$ cat src/rtl/kpn_codec_pkg.sv
// Shared types and sizing constants for the binary-to-BCD converter.
package kpn_codec_pkg;

  typedef enum logic [1:0] {
    IDLE = 2'd0,
    CONV = 2'd1,
    DONE = 2'd2
  } state_t;

  localparam int BCD_DIGITS = 5;
  localparam int OUT_DIGITS = 4;
  localparam int ITERATIONS = 16;

endpackage

$ cat src/rtl/bin_to_bcd_module_if.sv
// Handshake and result bundle between the subtractor stage and the BCD converter.
interface bin_to_bcd_module_if;
  logic [15:0] entry_1;
  logic        wr_in;
  logic        rd;
  logic [15:0] output_1;
  logic        sign_1;
  logic        ovf_1;
  logic        wr;

  modport master (
    output entry_1, wr_in,
    input  rd, output_1, sign_1, ovf_1, wr
  );

  modport slave (
    input  entry_1, wr_in,
    output rd, output_1, sign_1, ovf_1, wr
  );
endinterface

$ cat src/rtl/bcd_add3_digit.sv
// Double-dabble digit adjust: a BCD digit of 5 or more gets 3 added before the shift.
module bcd_add3_digit (
  input  logic [3:0] digit_in,
  output logic [3:0] digit_out
);

  // Adjust one digit so the following left shift carries correctly into the next digit.
  always_comb begin
    if (digit_in >= 4'd5) begin
      digit_out = digit_in + 4'd3;
    end else begin
      digit_out = digit_in;
    end
  end

endmodule

$ cat src/rtl/bin_to_bcd_module.sv
// Sequential 16-bit binary to 4-digit BCD converter (double dabble, 18 cycles per word).
// Define BIN_TO_BCD_SIGNED_EN to treat entry_1 as two's complement and report the sign.
module bin_to_bcd_module
  import kpn_codec_pkg::*;
#(
  parameter logic [15:0] SAT_CODE = 16'h9999
) (
  input  logic                clk,
  input  logic                rst_n,
  bin_to_bcd_module_if.slave  bus
);

  state_t      state_q, state_d;
  logic [4:0]  cnt_q, cnt_d;
  logic [15:0] bin_q, bin_d;
  logic [19:0] bcd_q, bcd_d;
  logic [15:0] out_q, out_d;
  logic        ovf_q, ovf_d;
  logic        wr_q, wr_d;
  logic [19:0] bcd_adj_s;
  logic [15:0] mag_s;

  for (genvar g = 0; g < BCD_DIGITS; g++) begin : g_digit
    bcd_add3_digit u_add3 (
      .digit_in  (bcd_q[4*g +: 4]),
      .digit_out (bcd_adj_s[4*g +: 4])
    );
  end

`ifdef BIN_TO_BCD_SIGNED_EN
  logic sign_cap_q, sign_cap_d, sign_q, sign_d;

  // Two's complement magnitude; 16'h8000 maps to 32768, which later saturates.
  always_comb begin
    if (bus.entry_1[15]) begin
      mag_s = 16'd0 - bus.entry_1;
    end else begin
      mag_s = bus.entry_1;
    end
  end

  // Sign is captured with the word and published alongside the BCD result.
  always_comb begin
    sign_cap_d = sign_cap_q;
    sign_d     = sign_q;
    if (state_q == IDLE && bus.wr_in) begin
      sign_cap_d = bus.entry_1[15];
    end else if (state_q == DONE) begin
      sign_d = sign_cap_q;
    end else begin
      sign_d = sign_q;
    end
  end

  // Sign registers.
  always_ff @(posedge clk or negedge rst_n) begin
    if (!rst_n) begin
      sign_cap_q <= 1'b0;
      sign_q     <= 1'b0;
    end else begin
      sign_cap_q <= sign_cap_d;
      sign_q     <= sign_d;
    end
  end

  assign bus.sign_1 = sign_q;
`else
  assign mag_s      = bus.entry_1;
  assign bus.sign_1 = 1'b0;
`endif

  // FSM next state, datapath and result update.
  always_comb begin
    state_d = state_q;
    cnt_d   = cnt_q;
    bin_d   = bin_q;
    bcd_d   = bcd_q;
    out_d   = out_q;
    ovf_d   = ovf_q;
    wr_d    = 1'b0;
    case (state_q)
      IDLE: begin
        if (bus.wr_in) begin
          bin_d   = mag_s;
          bcd_d   = 20'd0;
          cnt_d   = 5'd0;
          state_d = CONV;
        end else begin
          state_d = IDLE;
        end
      end
      CONV: begin
        {bcd_d, bin_d} = {bcd_adj_s, bin_q} << 6'd1;
        cnt_d          = cnt_q + 5'd1;
        if (cnt_q == 5'(ITERATIONS - 1)) begin
          state_d = DONE;
        end else begin
          state_d = CONV;
        end
      end
      DONE: begin
        wr_d    = 1'b1;
        state_d = IDLE;
        // Any ten-thousands digit means the value cannot be shown in four digits.
        if (bcd_q[BCD_DIGITS*4-1 : OUT_DIGITS*4] != 4'd0) begin
          out_d = SAT_CODE;
          ovf_d = 1'b1;
        end else begin
          out_d = bcd_q[OUT_DIGITS*4-1 : 0];
          ovf_d = 1'b0;
        end
      end
      default: begin
        state_d = IDLE;
      end
    endcase
  end

  // State, scratch and output registers.
  always_ff @(posedge clk or negedge rst_n) begin
    if (!rst_n) begin
      state_q <= IDLE;
      cnt_q   <= 5'd0;
      bin_q   <= 16'd0;
      bcd_q   <= 20'd0;
      out_q   <= 16'd0;
      ovf_q   <= 1'b0;
      wr_q    <= 1'b0;
    end else begin
      state_q <= state_d;
      cnt_q   <= cnt_d;
      bin_q   <= bin_d;
      bcd_q   <= bcd_d;
      out_q   <= out_d;
      ovf_q   <= ovf_d;
      wr_q    <= wr_d;
    end
  end

  assign bus.rd       = (state_q == IDLE);
  assign bus.output_1 = out_q;
  assign bus.ovf_1    = ovf_q;
  assign bus.wr       = wr_q;

endmodule

$ cat src/flat_wrapper.sv
// flat-port wrapper written by rule: the top's interface ports become plain ports
module bin_to_bcd_module_flat import kpn_codec_pkg::*;
#(
  parameter logic [15:0] SAT_CODE = 16'h9999
)
  (clk, rst_n, bus_entry_1, bus_wr_in, bus_rd, bus_output_1, bus_sign_1, bus_ovf_1, bus_wr);
  bin_to_bcd_module_if bus_i ();
  input  logic clk;
  input  logic rst_n;
  input wire logic [$bits(bus_i.entry_1)-1:0] bus_entry_1;
  input wire logic [$bits(bus_i.wr_in)-1:0] bus_wr_in;
  output wire logic [$bits(bus_i.rd)-1:0] bus_rd;
  output wire logic [$bits(bus_i.output_1)-1:0] bus_output_1;
  output wire logic [$bits(bus_i.sign_1)-1:0] bus_sign_1;
  output wire logic [$bits(bus_i.ovf_1)-1:0] bus_ovf_1;
  output wire logic [$bits(bus_i.wr)-1:0] bus_wr;
  assign bus_i.entry_1 = bus_entry_1;
  assign bus_i.wr_in = bus_wr_in;
  assign bus_rd = bus_i.rd;
  assign bus_output_1 = bus_i.output_1;
  assign bus_sign_1 = bus_i.sign_1;
  assign bus_ovf_1 = bus_i.ovf_1;
  assign bus_wr = bus_i.wr;
  bin_to_bcd_module #(.SAT_CODE(SAT_CODE)) u_core (.clk(clk), .rst_n(rst_n), .bus(bus_i));
endmodule
$ cat config.mk
export PLATFORM = asap7
export DESIGN_NAME = bin_to_bcd_module_flat
export DESIGN_NICKNAME = d
export VERILOG_FILES = /design/src/rtl/kpn_codec_pkg.sv /design/src/rtl/bin_to_bcd_module_if.sv /design/src/rtl/bcd_add3_digit.sv /design/src/rtl/bin_to_bcd_module.sv /design/src/flat_wrapper.sv
export SDC_FILE = /design/constraint.sdc
export NUM_CORES = 1
export LEC_CHECK = 0
export ABC_AREA = 1
export ABC_CLOCK_PERIOD_IN_PS = 975
export BUFFER_PORTS_ARGS = -buffer_cell BUFx4_ASAP7_75t_R
export CELL_PAD_IN_SITES_DETAIL_PLACEMENT = 0
export CELL_PAD_IN_SITES_GLOBAL_PLACEMENT = 1
export CORE_UTILIZATION = 31
export CORNER = WC
export DETAILED_ROUTE_END_ITERATION = 7
export HOLD_SLACK_MARGIN = 8.0
export PLACE_DENSITY = 0.56
export SYNTH_ARGS = -nofsm -noshare
export SYNTH_HDL_FRONTEND = slang
export SYNTH_SLANG_ARGS = --single-unit
$ cat constraint.sdc
# times in ps, capacitances in fF
create_clock -name clk -period 975 [get_ports clk]
set_input_delay 48.75 -clock clk [delete_from_list [all_inputs] [get_ports clk]]
set_output_delay 48.75 -clock clk [all_outputs]
set_load 2 [all_outputs]
# --- Word level (Yosys, flattened, before mapping) ---
# Index checks and enable logic that the tools add are counted.
word_totals:
  regBits: 61
  in_bits: 19
  out_inout_bits: 20
op_classes:
  addsub: 6
  magnitude_cmp: 5
  eq_ne: 4
  muxes: 17
  reduce_logical: 4
ops:
  columns: ["cell", "count"]
  rows:
  - ["20-bit one-hot mux with 2 select lines", 1]
  - ["16-bit two-way mux", 2]
  - ["16-bit one-hot mux with 2 select lines", 1]
  - ["4-bit by 3-bit >= comparator with 1-bit output (second input constant)", 5]
  - ["20-bit two-way mux", 1]
  - ["4-bit by 2-bit adder with 4-bit output (second input constant)", 4]
  - ["4-bit two-way mux", 4]
  - ["5-bit one-hot mux with 2 select lines", 1]
  - ["5-bit by 1-bit adder with 5-bit output (second input constant)", 1]
  - ["5-bit by 4-bit == test with 1-bit output (second input constant)", 1]
  - ["5-bit two-way mux", 1]
  - ["2-bit one-hot mux with 2 select lines", 1]
  - ["4-bit nonzero test", 1]
  - ["3-bit by 2-bit adder with 3-bit output (second input constant)", 1]
  - ["1-bit two-way mux", 3]
  - ["3-bit two-way mux", 1]
  - ["2-bit by 1-bit == test with 1-bit output (second input constant)", 1]
  - ["2-bit == test (second input constant)", 1]
  - ["2-bit logical NOT", 1]
  - ["2-bit two-way mux", 1]
  - ["2-bit inequality test (second input constant)", 1]
  - ["2-bit AND reduction", 1]
  - ["2-bit nonzero test", 1]

# --- Longest topological paths before layout ---
# Gate-level depths: netlist of the first run.
logic_depth:
  ltp_word: 3
  mapped_depth: 7

# --- Hierarchy ---
# From an unflattened synthesis of the first run, not the netlist that was laid out.
hier_totals:
  cells_unflattened: 374
  area_unflattened_um2: 52.590
by_module_without_submodules:
  columns: ["mod", "n_inst", "cells_each", "area_per_inst_um2", "seq_area_each_um2"]
  rows:
  - ["bin_to_bcd_module", 1, 299, 44.498, 23.124]
  - ["bcd_add3_digit", 5, 15, 1.618, 0.000]

# --- Least setup slack after synthesis of the first run ---
# OpenSTA, ideal clock, no wires.
synth_timing:
  path_kind: "register to register"
  start: "register u_core.state_q[0]"
  end: "register u_core.bcd_q[9]"
  setup_ps: 39.3
  t_arrival_ps: 318.1
  required_ps: 935.7
  slack_ps: 617.5
  stages_incl_launch_ff: 8
  path_buffers: 2
  period_less_slack_ps: 357.5
  cell_sequence: "DFFASRHQNx1 > INVx2 > BUFx4f > OAI21x1 > INVx2 > BUFx4f > OR2x2 > OAI21x1"
synth_between:
  elab_chain_cells: 3
  elab_cells_between_ends: 6
  classes_between: "eq/ne: 2; mux: 1; reduce/logical: 3"
synth_rtl:
  columns: ["element", "line_no", "source"]
  rows:
  - ["start: declaration", "bin_to_bcd_module.sv:13", "state_t state_q, state_d;"]
  - ["start signal: assignment", "bin_to_bcd_module.sv:130", "state_q <= state_d;"]
  - ["2-bit by 1-bit == test with 1-bit output or 2-bit logical NOT (tied branches)", "bin_to_bcd_module.sv:81", "case (state_q)"]
  - ["2-bit nonzero test (no source line) or 2-bit inequality test (tied branches)", null, null]
  - ["2-bit AND reduction (no source line)", null, null]
  - ["end signal: assignment", "bin_to_bcd_module.sv:125", "bcd_q <= 20'd0;"]
  - ["end signal: assignment", "bin_to_bcd_module.sv:133", "bcd_q <= bcd_d;"]
  - ["end: declaration", "bin_to_bcd_module.sv:16", "logic [19:0] bcd_q, bcd_d;"]
# Parallel ways exist; a longest one is shown, timed or not.
# A chain may end at the register's enable or synchronous reset.

# --- Worst setup path after layout of the first run ---
layout_timing:
  start: "register u_core.state_q[0]"
  end: "register u_core.bin_q[4]"
layout_between:
  elab_chain_cells: 3
  elab_cells_between_ends: 6
  classes_between: "eq/ne: 2; mux: 1; reduce/logical: 3"
layout_rtl:
  columns: ["element", "line_no", "source"]
  rows:
  - ["2-bit by 1-bit == test with 1-bit output or 2-bit logical NOT (tied branches)", "bin_to_bcd_module.sv:81", null]
  - ["2-bit nonzero test (no source line) or 2-bit inequality test (tied branches)", null, null]
  - ["2-bit AND reduction (no source line)", null, null]
  - ["end signal: assignment", "bin_to_bcd_module.sv:132", "bin_q <= bin_d;"]
  - ["end: declaration", "bin_to_bcd_module.sv:15", "logic [15:0] bin_q, bin_d;"]
# Parallel ways exist; a longest one is shown, timed or not.

==> run metrics, run 1 <==
First-pass DRT Iterations=4; CTS Buffer Depth=2; Rows=45; final setup violation count=0; GRT Total Usage=0.05648; worst hold-check path type=in2reg; Seq/Total Area, Yosys=0.4793; IO Port Bufs=37; Layout area overhead=21.34%; CP startpoint=u_core.state_q[0]; Final period util=0.6064; die area=~210 sq um; core area=between 150 and 200 sq um; total power draw=about 320 uW; initial DRC count=around 60; die height=around 14 um; RD Place Congestion=between 0.5 and 0.6; Worst-path clk slew=32 ps; grt total ovfl=0; Max stage delay on crit path=between 100 and 150 ps; DR DRC count=0; Post-Synthesis Cells=337; asr flop ratio synth=1.000; min cycle time layout=~600 ps; RR Startpoint=u_core.state_q[0]; Post-Syn Area=about 48 sq um; synth unique cells=27; global-route wire length before repair=roughly 1500 um; Root Buffer=BUFx4; vias in the first global route=~3000; worst rel slew slack=0.2560; Finished Cell Area=a little under 60 sq um; syn avg cell area=between 0.1 and 0.15 sq um; total of max-cap violations=0; XOR/XNOR share of the synthesized area=0.02327; # diodes=0; Clock Skews=5.758 ps; critical path's top delay family=buffers and inverters; synthesized flop and latch total=~60; Crit Path Category=reg2reg; CTS Buf Count=9; Setup crit end kind=flip-flop; DR WL/cell=1.669 um; Routed WL=between 800 and 900 um; Routed Antenna Nets=0; Sinks on Clock Net=a little over 60; Main synth FF type=DFFASRHQNx1; dpl hpwl=597.9 um; compound-gate portion of the synthesized area=0.2300; Avg Vias per Cell=between 5 and 6; via count=3052; CTS-repair resized insts=0; Fin Hold WS=21.42 ps; final net count=approximately 460; worst-skew pair later-pin latency=roughly 90 ps; wire length on M3=between 400 and 500 um; RSZ-0062 raised after global routing=no; hold_sp=bus_entry_1[0]; Top cell by count, worst path=INVx2; final core utilization=0.3879; Simple-Gate Fraction of Synth Area=0.1919; most frequent cells in the layout=61 x DFFASRHQNx1, 61 x TIEHIx1, 47 x INVx1, 46 x NOR2x1, 46 x BUFx4; M4 WL post-DR=about 52 um; CP Buf/Inv Count=2; Fin. Hold Viols=0; Die Wd=14.48 um; final slew viol count=0; crit path launch type=flip-flop; yosys warns=1; worst endpoint required time=between 1000 and 1500 ps; highest-delay cell along the critical path=DFFASRHQNx1; setup TNS=0 ps; largest net degree at the start of global routing=62; CTS tree=done; largest family of logic cells by synthesized area=compound AO/OA/AOI/OAI gates; wire length on M2=388 um; dpl cell area=around 56 sq um; critical path, cell by cell=INVx2, NAND2x2, INVx2, AO21x1, OAI21x1; status=complete, no violations; Adder-Cell Fraction of Synth Area=0; H-tree depth=3; Worst Path Max Fanout=26; VDD IR max=between 0.9 and 1 mV; number of top-level pins=39; CP Data Arrival Time=between 600 and 700 ps; pwr/cell area=around 5500 nW/um^2; Initial Utilization=0.3197; leakage power total=slightly below 0.6 uW; ratio of cells with drive above 1 in the final layout=0.2342; Fmax achieved=around 1700 MHz; worst-margin pin slew=around 240 ps
[area by class of cell]
| cell class | count | area, sq um |
|---|---|---|
| Tap cell | 90 | 2.624 |
| Tie cell | 62 | 2.712 |
| Sequential cell | 61 | 23.12 |
| Clock inverter | 2 | 0.1458 |
| Clock buffer | 14 | 1.750 |
| Fill cell | 788 | 92.36 |
| Inverter | 50 | 2.231 |
| Timing Repair Buffer | 46 | 4.476 |
| Multi-Input combinational cell | 209 | 21.48 |
[power breakdown]
group | switching, uW | internal, uW | leakage (uW)
sequential | 20.9 | 89.4 | 0.137
combinational | 87.6 | 75.0 | 0.408
clock | 21.2 | 26.4 | 0.0330
total | 130 | 191 | 0.578
[final timing paths]
| kind | endpoint | cells past startpoint | slack, ps |
|---|---|---|---|
| max | u_core.bin_q[4] | 5 | 384 |
| min | u_core.bin_q[0] | 3 | 21 |
| max reg2reg | u_core.bin_q[4] | 5 | 384 |
| min reg2reg | u_core.bus.output_1[14] | 1 | 76 |
| max in group asynchronous | u_core.bus.output_1[4] | 2 | 885 |
| min in group asynchronous | u_core.bus.output_1[11] | 2 | 23 |
[synth_stat cells, types with 2 or more instances]
master       count  area, sq um
INVx2            3       0.1750
OR2x2           10       0.8748
XOR2x2           5       0.8019
AOI21x1         14        1.633
BUFx4f           2       0.2333
BUFx2            7       0.5103
OR3x1            3       0.2624
NOR2x1          46        4.024
AO21x1          29        2.537
XNOR2x2          2       0.3208
OAI22x1         12        1.750
NAND2x1         27        2.362
BUFx3            5       0.4374
INVx1           47        2.056
AND3x1           2       0.1750
AND2x2          11       0.9623
OA21x2           7       0.7144
OAI21x1         34        3.966
OA211x2          2       0.2333
DFFASRHQNx1     61        23.12
AO22x1           2       0.2624
[cell families after synthesis]
family                 after synthesis
buffers and inverters               65
XOR/XNOR                             7
AND/OR/NAND/NOR                    102
AO/OA/AOI/OAI                      100
flip-flops                          61
other                                2
[worst register-to-register path, stage by stage, from the launching register on]
cell	delay, ps
DFFASRHQNx1	145
INVx2	67
NAND2x2	117
INVx2	141
AO21x1	70
OAI21x1	18
[registers in the layout, summed over array words and instances, names as in the netlist]
signal,flops
u_core.bcd_q,20
u_core.bin_q,16
u_core.bus.output_1,16
u_core.bus.ovf_1,1
u_core.bus.wr,1
u_core.cnt_q,5
u_core.state_q,2
[timing repair]
| action | CTS | global route |
|---|---|---|
| setup buffers | 0 | 0 |
| hold endpoints to repair | 16 | 0 |
| hold buffers | 8 | 0 |
[per-stage QoR]
| step | setup slack (ps) | cells |
|---|---|---|
| 6_report | 383.8 | 534 |
| 5_1_grt | 348.6 | 534 |
| 4_1_cts | 378.1 | 534 |
| 3_5_place_dp | 381.9 | 510 |
| 3_3_place_gp | 392.3 | 510 |
| 2_1_floorplan | 617.5 | 397 |
[per-layer routing]
metal | track usage | part of all wire | vias up
M7 | 0 | 0 | -
M6 | 0 | 0 | 0
M5 | 0.02240 | 0.026 | 0
M4 | 0.01886 | 0.058 | 22
M3 | 0.1060 | 0.48 | 100
M2 | 0.1303 | 0.44 | 1719
M1 | - | - | 1211
(Power assumes the default switching activity.)
==> run 2: changes to the inputs <==
ABC_CLOCK_PERIOD_IN_PS = 620   (was 975)
clock period = 620 ps   (was 975 ps; I/O delays follow)
==> run metrics, run 2 (same netlist as run 1, synthesis figures left out) <==
status=complete, no violations; RSZ-0062 raised after global routing=no; global-route wire length before repair=1535 um (+3.6%); Setup crit end kind=flip-flop; final net count=472 (+3.1%); dpl cell area=56.32 sq um (+0.47%); Fin. Hold Viols=0 (unchanged); number of top-level pins=39 (unchanged); critical path's top delay family=buffers and inverters; dpl hpwl=610.3 um (+2.1%); worst endpoint required time=679 ps (-355 ps); Routed WL=915 um (+2.7%); crit path launch type=flip-flop; Layout Cells excl Fill=547 (+2.4%); CTS Buffer Depth=2 (unchanged); CTS-repair resized insts=0 (unchanged); max FFs per register=20 (unchanged); GRT busiest layer=M2; die height=14.48 um (unchanged); via count=3193 (+4.6%); hold buffer count at cts=18 (+10); Sinks on Clock Net=61 (unchanged); VDD IR max=1.602 mV (+62%); Fmax achieved=2423 MHz (+43%); core area=150.9 sq um (unchanged); grt total ovfl=0 (unchanged); vias in the first global route=3126 (+3.8%); worst-margin pin slew=228.4 ps (-9.723 ps); grt M2 use=0.1331 (+0.002852); DR WL/cell=1.673 um (+0.25%); largest net degree at the start of global routing=62 (unchanged); Largest Register=u_core.bcd_q; CTS Buf Count=9 (unchanged); Layout area overhead=22.70%; RD Place Congestion=0.5203 (-0.19%); M4 Use GR=0.02037 (+0.001509); worst rel slew slack=0.2864 (+0.03039); CP Data Arrival Time=471 ps (-178 ps); H-tree depth=3 (unchanged); Final period util=0.6657 (+0.05933); final slew viol count=0 (unchanged); setup TNS=0 ps (unchanged); Worst Path Max Fanout=17 (-35%); First-pass DRT Iterations=3 (-1); ratio of cells with drive above 1 in the final layout=0.2560 (+0.02178); fill cell count=803 (+1.9%); Avg Vias per Cell=5.837 (+2.1%); final setup violation count=0 (unchanged); Fin Hold WS=12.56 ps (-8.860 ps); most frequent cells in the layout=61 x DFFASRHQNx1, 61 x TIEHIx1, 47 x INVx1, 46 x NOR2x1, 46 x BUFx4; IO Port Bufs=37 (unchanged); Worst-path clk slew=30 ps (-3 ps); Placed Cells=514 (+0.78%); CP Buf/Inv Count=2 (unchanged); initial DRC count=47 (-23%); Crit Path Category=reg2reg; Root Buffer=BUFx4; M3 layer usage reported by global route=0.1106 (+0.004646); critical path, cell by cell=INVx2, NAND2x2, BUFx2, AOI21x1, NOR2x1, OAI21x1; DR DRC count=0 (unchanged); postcts setup bufs=0 (unchanged); worst-skew pair later-pin latency=90 ps (about the same); Clock Skews=6.334 ps (+0.5759 ps); Initial Utilization=0.3197 (unchanged); Routed Antenna Nets=0 (unchanged); leakage power total=0.5867 uW (+1.5%); Finished Cell Area=59.19 sq um (+1.1%); pwr/cell area=8387 nW/um^2 (+53%); total of max-cap violations=0 (unchanged); CTS tree=done; # diodes=0 (unchanged); GRT Total Usage=0.05808 (+0.001603); worst hold-check path type=in2async; Rows=45 (unchanged); Die Wd=14.48 um (unchanged); die area=209.5 sq um (unchanged); highest-delay cell along the critical path=DFFASRHQNx1; min cycle time layout=412.7 ps (-178.5 ps); Max stage delay on crit path=100 ps (-45 ps)
-- run 2: cell count changes in the layout (fill, tap and decap cells not counted) --
cell	delta
BUFx3	+1
BUFx5	-1
INVx3	-1
BUFx10	-2
BUFx2	+16
-- run 2: metrics by stage --
step	setup WS [ps]	utilization	total power, uW
finish	207.3	0.3923	496.4
global route	183.1	0.3923	522.0
CTS	202.6	0.3923	502.0
detailed placement	202.3	0.3732	435.2
global placement	211.0	0.3732	433.1
floorplan	262.5	-	399.2
-- run 2: report_power, final --
group / internal (uW) / switching (uW)
clock: 33.0 / 31.9
combinational: 119 / 141
sequential: 141 / 31.1
-- run 2: worst register-to-register path, stage by stage, from the launching register on --
cell and delay (ps):
DFFASRHQNx1 100, INVx2 49, NAND2x2 45, BUFx2 88, AOI21x1 45, NOR2x1 32
OAI21x1 24
-- run 2: area by class of cell --
cell class	instances	area, sq um	area share
tap	90	2.624	0.04433
multi-input combinational	209	21.48	0.3628
sequential	61	23.12	0.3906
tie	62	2.712	0.04581
clock buffer	14	1.487	0.02512
timing repair buffer	60	5.468	0.09236
clock inverter	1	0.07290	0.001232
inverter	50	2.231	0.03768
-- run 2: metal layers --
layer,wire length (um),vias to the layer above
M3,442,106
M4,52,26
M6,0,0
M1,-,1238
M2,398,1823
M5,21,0
M7,0,-
-- run 2: path summary, 6_finish.rpt --
path,slack [ps],startpoint,end,cells after the start
setup reg to reg,207,u_core.state_q[0],u_core.cnt_q[4],6
hold reg to reg,81,u_core.bcd_q[7],u_core.bcd_q[7],1
hold / removal,13,rst_n,u_core.bus.output_1[15],2
min in group clk,18,bus_entry_1[13],u_core.bin_q[13],4
setup / recovery,207,u_core.state_q[0],u_core.cnt_q[4],6
max in group asynchronous,552,rst_n,u_core.bcd_q[0],2
==> run 3: changes to the inputs <==
ABC_CLOCK_PERIOD_IN_PS = 420   (was 620)
clock period = 420 ps   (was 620 ps; I/O delays follow)
==> run metrics, run 3 (same netlist as run 1, synthesis figures left out) <==
worst endpoint required time=480 ps (-198 ps); Finished Cell Area=61.34 sq um (+3.6%); Reg2Reg Depth=5 (-1); Fmax achieved=2627 MHz (+8.4%); worst rel slew slack=0.5510 (+0.2647); die height=14.48 um (unchanged); ratio of cells with drive above 1 in the final layout=0.2872 (+0.03119); Clock Skews=6.170 ps (-0.1637 ps); worst-margin pin slew=143.7 ps (-84.69 ps); R2R Setup Slk=39 ps (-168 ps); number of top-level pins=39 (unchanged); worst hold-check path type=in2async; most frequent cells in the layout=61 x DFFASRHQNx1, 61 x TIEHIx1, 47 x INVx1, 46 x NOR2x1, 46 x BUFx4; vias in the first global route=3108 (-0.58%); total of max-cap violations=0 (unchanged); highest-delay cell along the critical path=DFFASRHQNx1; Rows=45 (unchanged); Largest Register=u_core.bcd_q; initial DRC count=51 (+8.5%); IO Port Bufs=37 (unchanged); largest net degree at the start of global routing=60 (-3.2%); critical path, cell by cell=INVx2, NOR2x1, NAND3x2, NOR2x1, NOR2x1; CP Data Arrival Time=441 ps (-30 ps); dpl hpwl=614.5 um (+0.69%); pwr/cell area=12470 nW/um^2 (+49%); min cycle time layout=380.7 ps (-32.06 ps); # diodes=0 (unchanged); Initial Utilization=0.3197 (unchanged); First-pass DRT Iterations=2 (-1); H-tree depth=3 (unchanged); CP Buf/Inv Count=1 (-1); final net count=491 (+4.0%); core area=150.9 sq um (unchanged); Final period util=0.9064 (+0.2407); Top cell by count, worst path=NOR2x1; grt total ovfl=0 (unchanged); Die Wd=14.48 um (unchanged); leakage power total=0.6262 uW (+6.7%); CP startpoint=u_core.state_q[0]; RR Startpoint=u_core.state_q[0]; Routed WL=904 um (-1.2%); Setup crit end kind=flip-flop; DR WL/cell=1.594 um (-4.7%); Layout area overhead=27.14%; RSZ-0062 raised after global routing=no; final slew viol count=0 (unchanged); CTS Buffer Depth=2 (unchanged); Sinks on Clock Net=61 (unchanged); worst-skew pair later-pin latency=91 ps (about the same); final core utilization=0.4065 (+0.01420); Crit Path Category=reg2reg; die area=209.5 sq um (unchanged); max FFs per register=20 (unchanged); Fin. Hold Viols=0 (unchanged); crit path capture=u_core.bus.output_1[0]; Avg Vias per Cell=5.638 (-3.4%); VDD IR max=2.287 mV (+43%); via count=3197 (+0.13%); setup TNS=0 ps (unchanged); M4 WL post-DR=53 um (+1.9%); status=complete, no violations; Root Buffer=BUFx4; GRT Total Usage=0.05787 (-0.0002080); DR DRC count=0 (unchanged); Levels on crit path=5 (-1); Max stage delay on crit path=101 ps (about the same); crit path launch type=flip-flop; Highest Signal Layer=M5; dpl cell area=56.93 sq um (+1.1%); Routed Antenna Nets=0 (unchanged); final setup violation count=0 (unchanged); RD Place Congestion=0.5114 (-1.7%); global-route wire length before repair=1522 um (-0.85%); critical path's top delay family=simple AND/OR/NAND/NOR gates; wire length on M3=427 um (-3.4%); CTS tree=done; Worst Path Max Fanout=15 (-2); Worst-path clk slew=31 ps (about the same); r2r endpoint=u_core.bus.output_1[0]; wire length on M2=398 um (unchanged); CTS Buf Count=9 (unchanged)
run 3: area by class of cell:
type,count,area (sq um)
clock buffer,15,2.027
clock inverter,1,0.08748
fill,833,89.56
inverter,50,2.231
multi-input combinational,209,21.48
sequential,61,23.12
tap,90,2.624
tie,62,2.712
timing repair buffer,79,7.057
run 3: stage by stage:
stage / power, uW / setup slack, ps / hold slack (ps) / std cells
final: 764.7 / 39.32 / 21.34 / 567
after global routing: 802.3 / 20.58 / 17.07 / 567
after CTS: 771.9 / 37.18 / 8.138 / 566
after detailed placement: 647.0 / 39.45 / 71.12 / 521
after global placement: 646.5 / 43.24 / 71.12 / 521
after floorplan: 589.1 / 62.54 / -7.248 / 397
run 3: routing by layer:
layer,vias to the layer above,GRT usage
M6,0,0
M2,1802,0.1337
M5,0,0.02338
M3,93,0.1070
M7,-,0
M4,25,0.02094
M1,1277,-
run 3: how the worst min path moves through the flow:
| stage | startpoint | cells past startpoint | endpoint |
|---|---|---|---|
| floorplan | rst_n | 0 | u_core.bcd_q[0] |
| finish | rst_n | 5 | u_core.bin_q[12] |
| detailed placement | bus_entry_1[15] | 3 | u_core.bin_q[15] |
| global route | bus_entry_1[14] | 4 | u_core.bin_q[14] |
| CTS | bus_wr_in | 4 | u_core.cnt_q[1] |
| global placement | bus_entry_1[12] | 3 | u_core.bin_q[12] |
run 3: worst reg2reg max path, stage by stage (launching register included):
cell	delay (ps)
DFFASRHQNx1	101
INVx2	50
NOR2x1	46
NAND3x2	85
NOR2x1	48
NOR2x1	21
run 3: power breakdown:
part           leakage (uW)  internal, uW  switching [uW]
logic                 0.452           181             210
clock network        0.0380          71.4            48.8
registers             0.137           207            45.4
run 3: what timing repair did:
action                                 CTS  global route
setup endpoints to repair                0             0
hold buffers                            29             1
setup buffers                            0             0
endpoints found under the hold margin   77             1
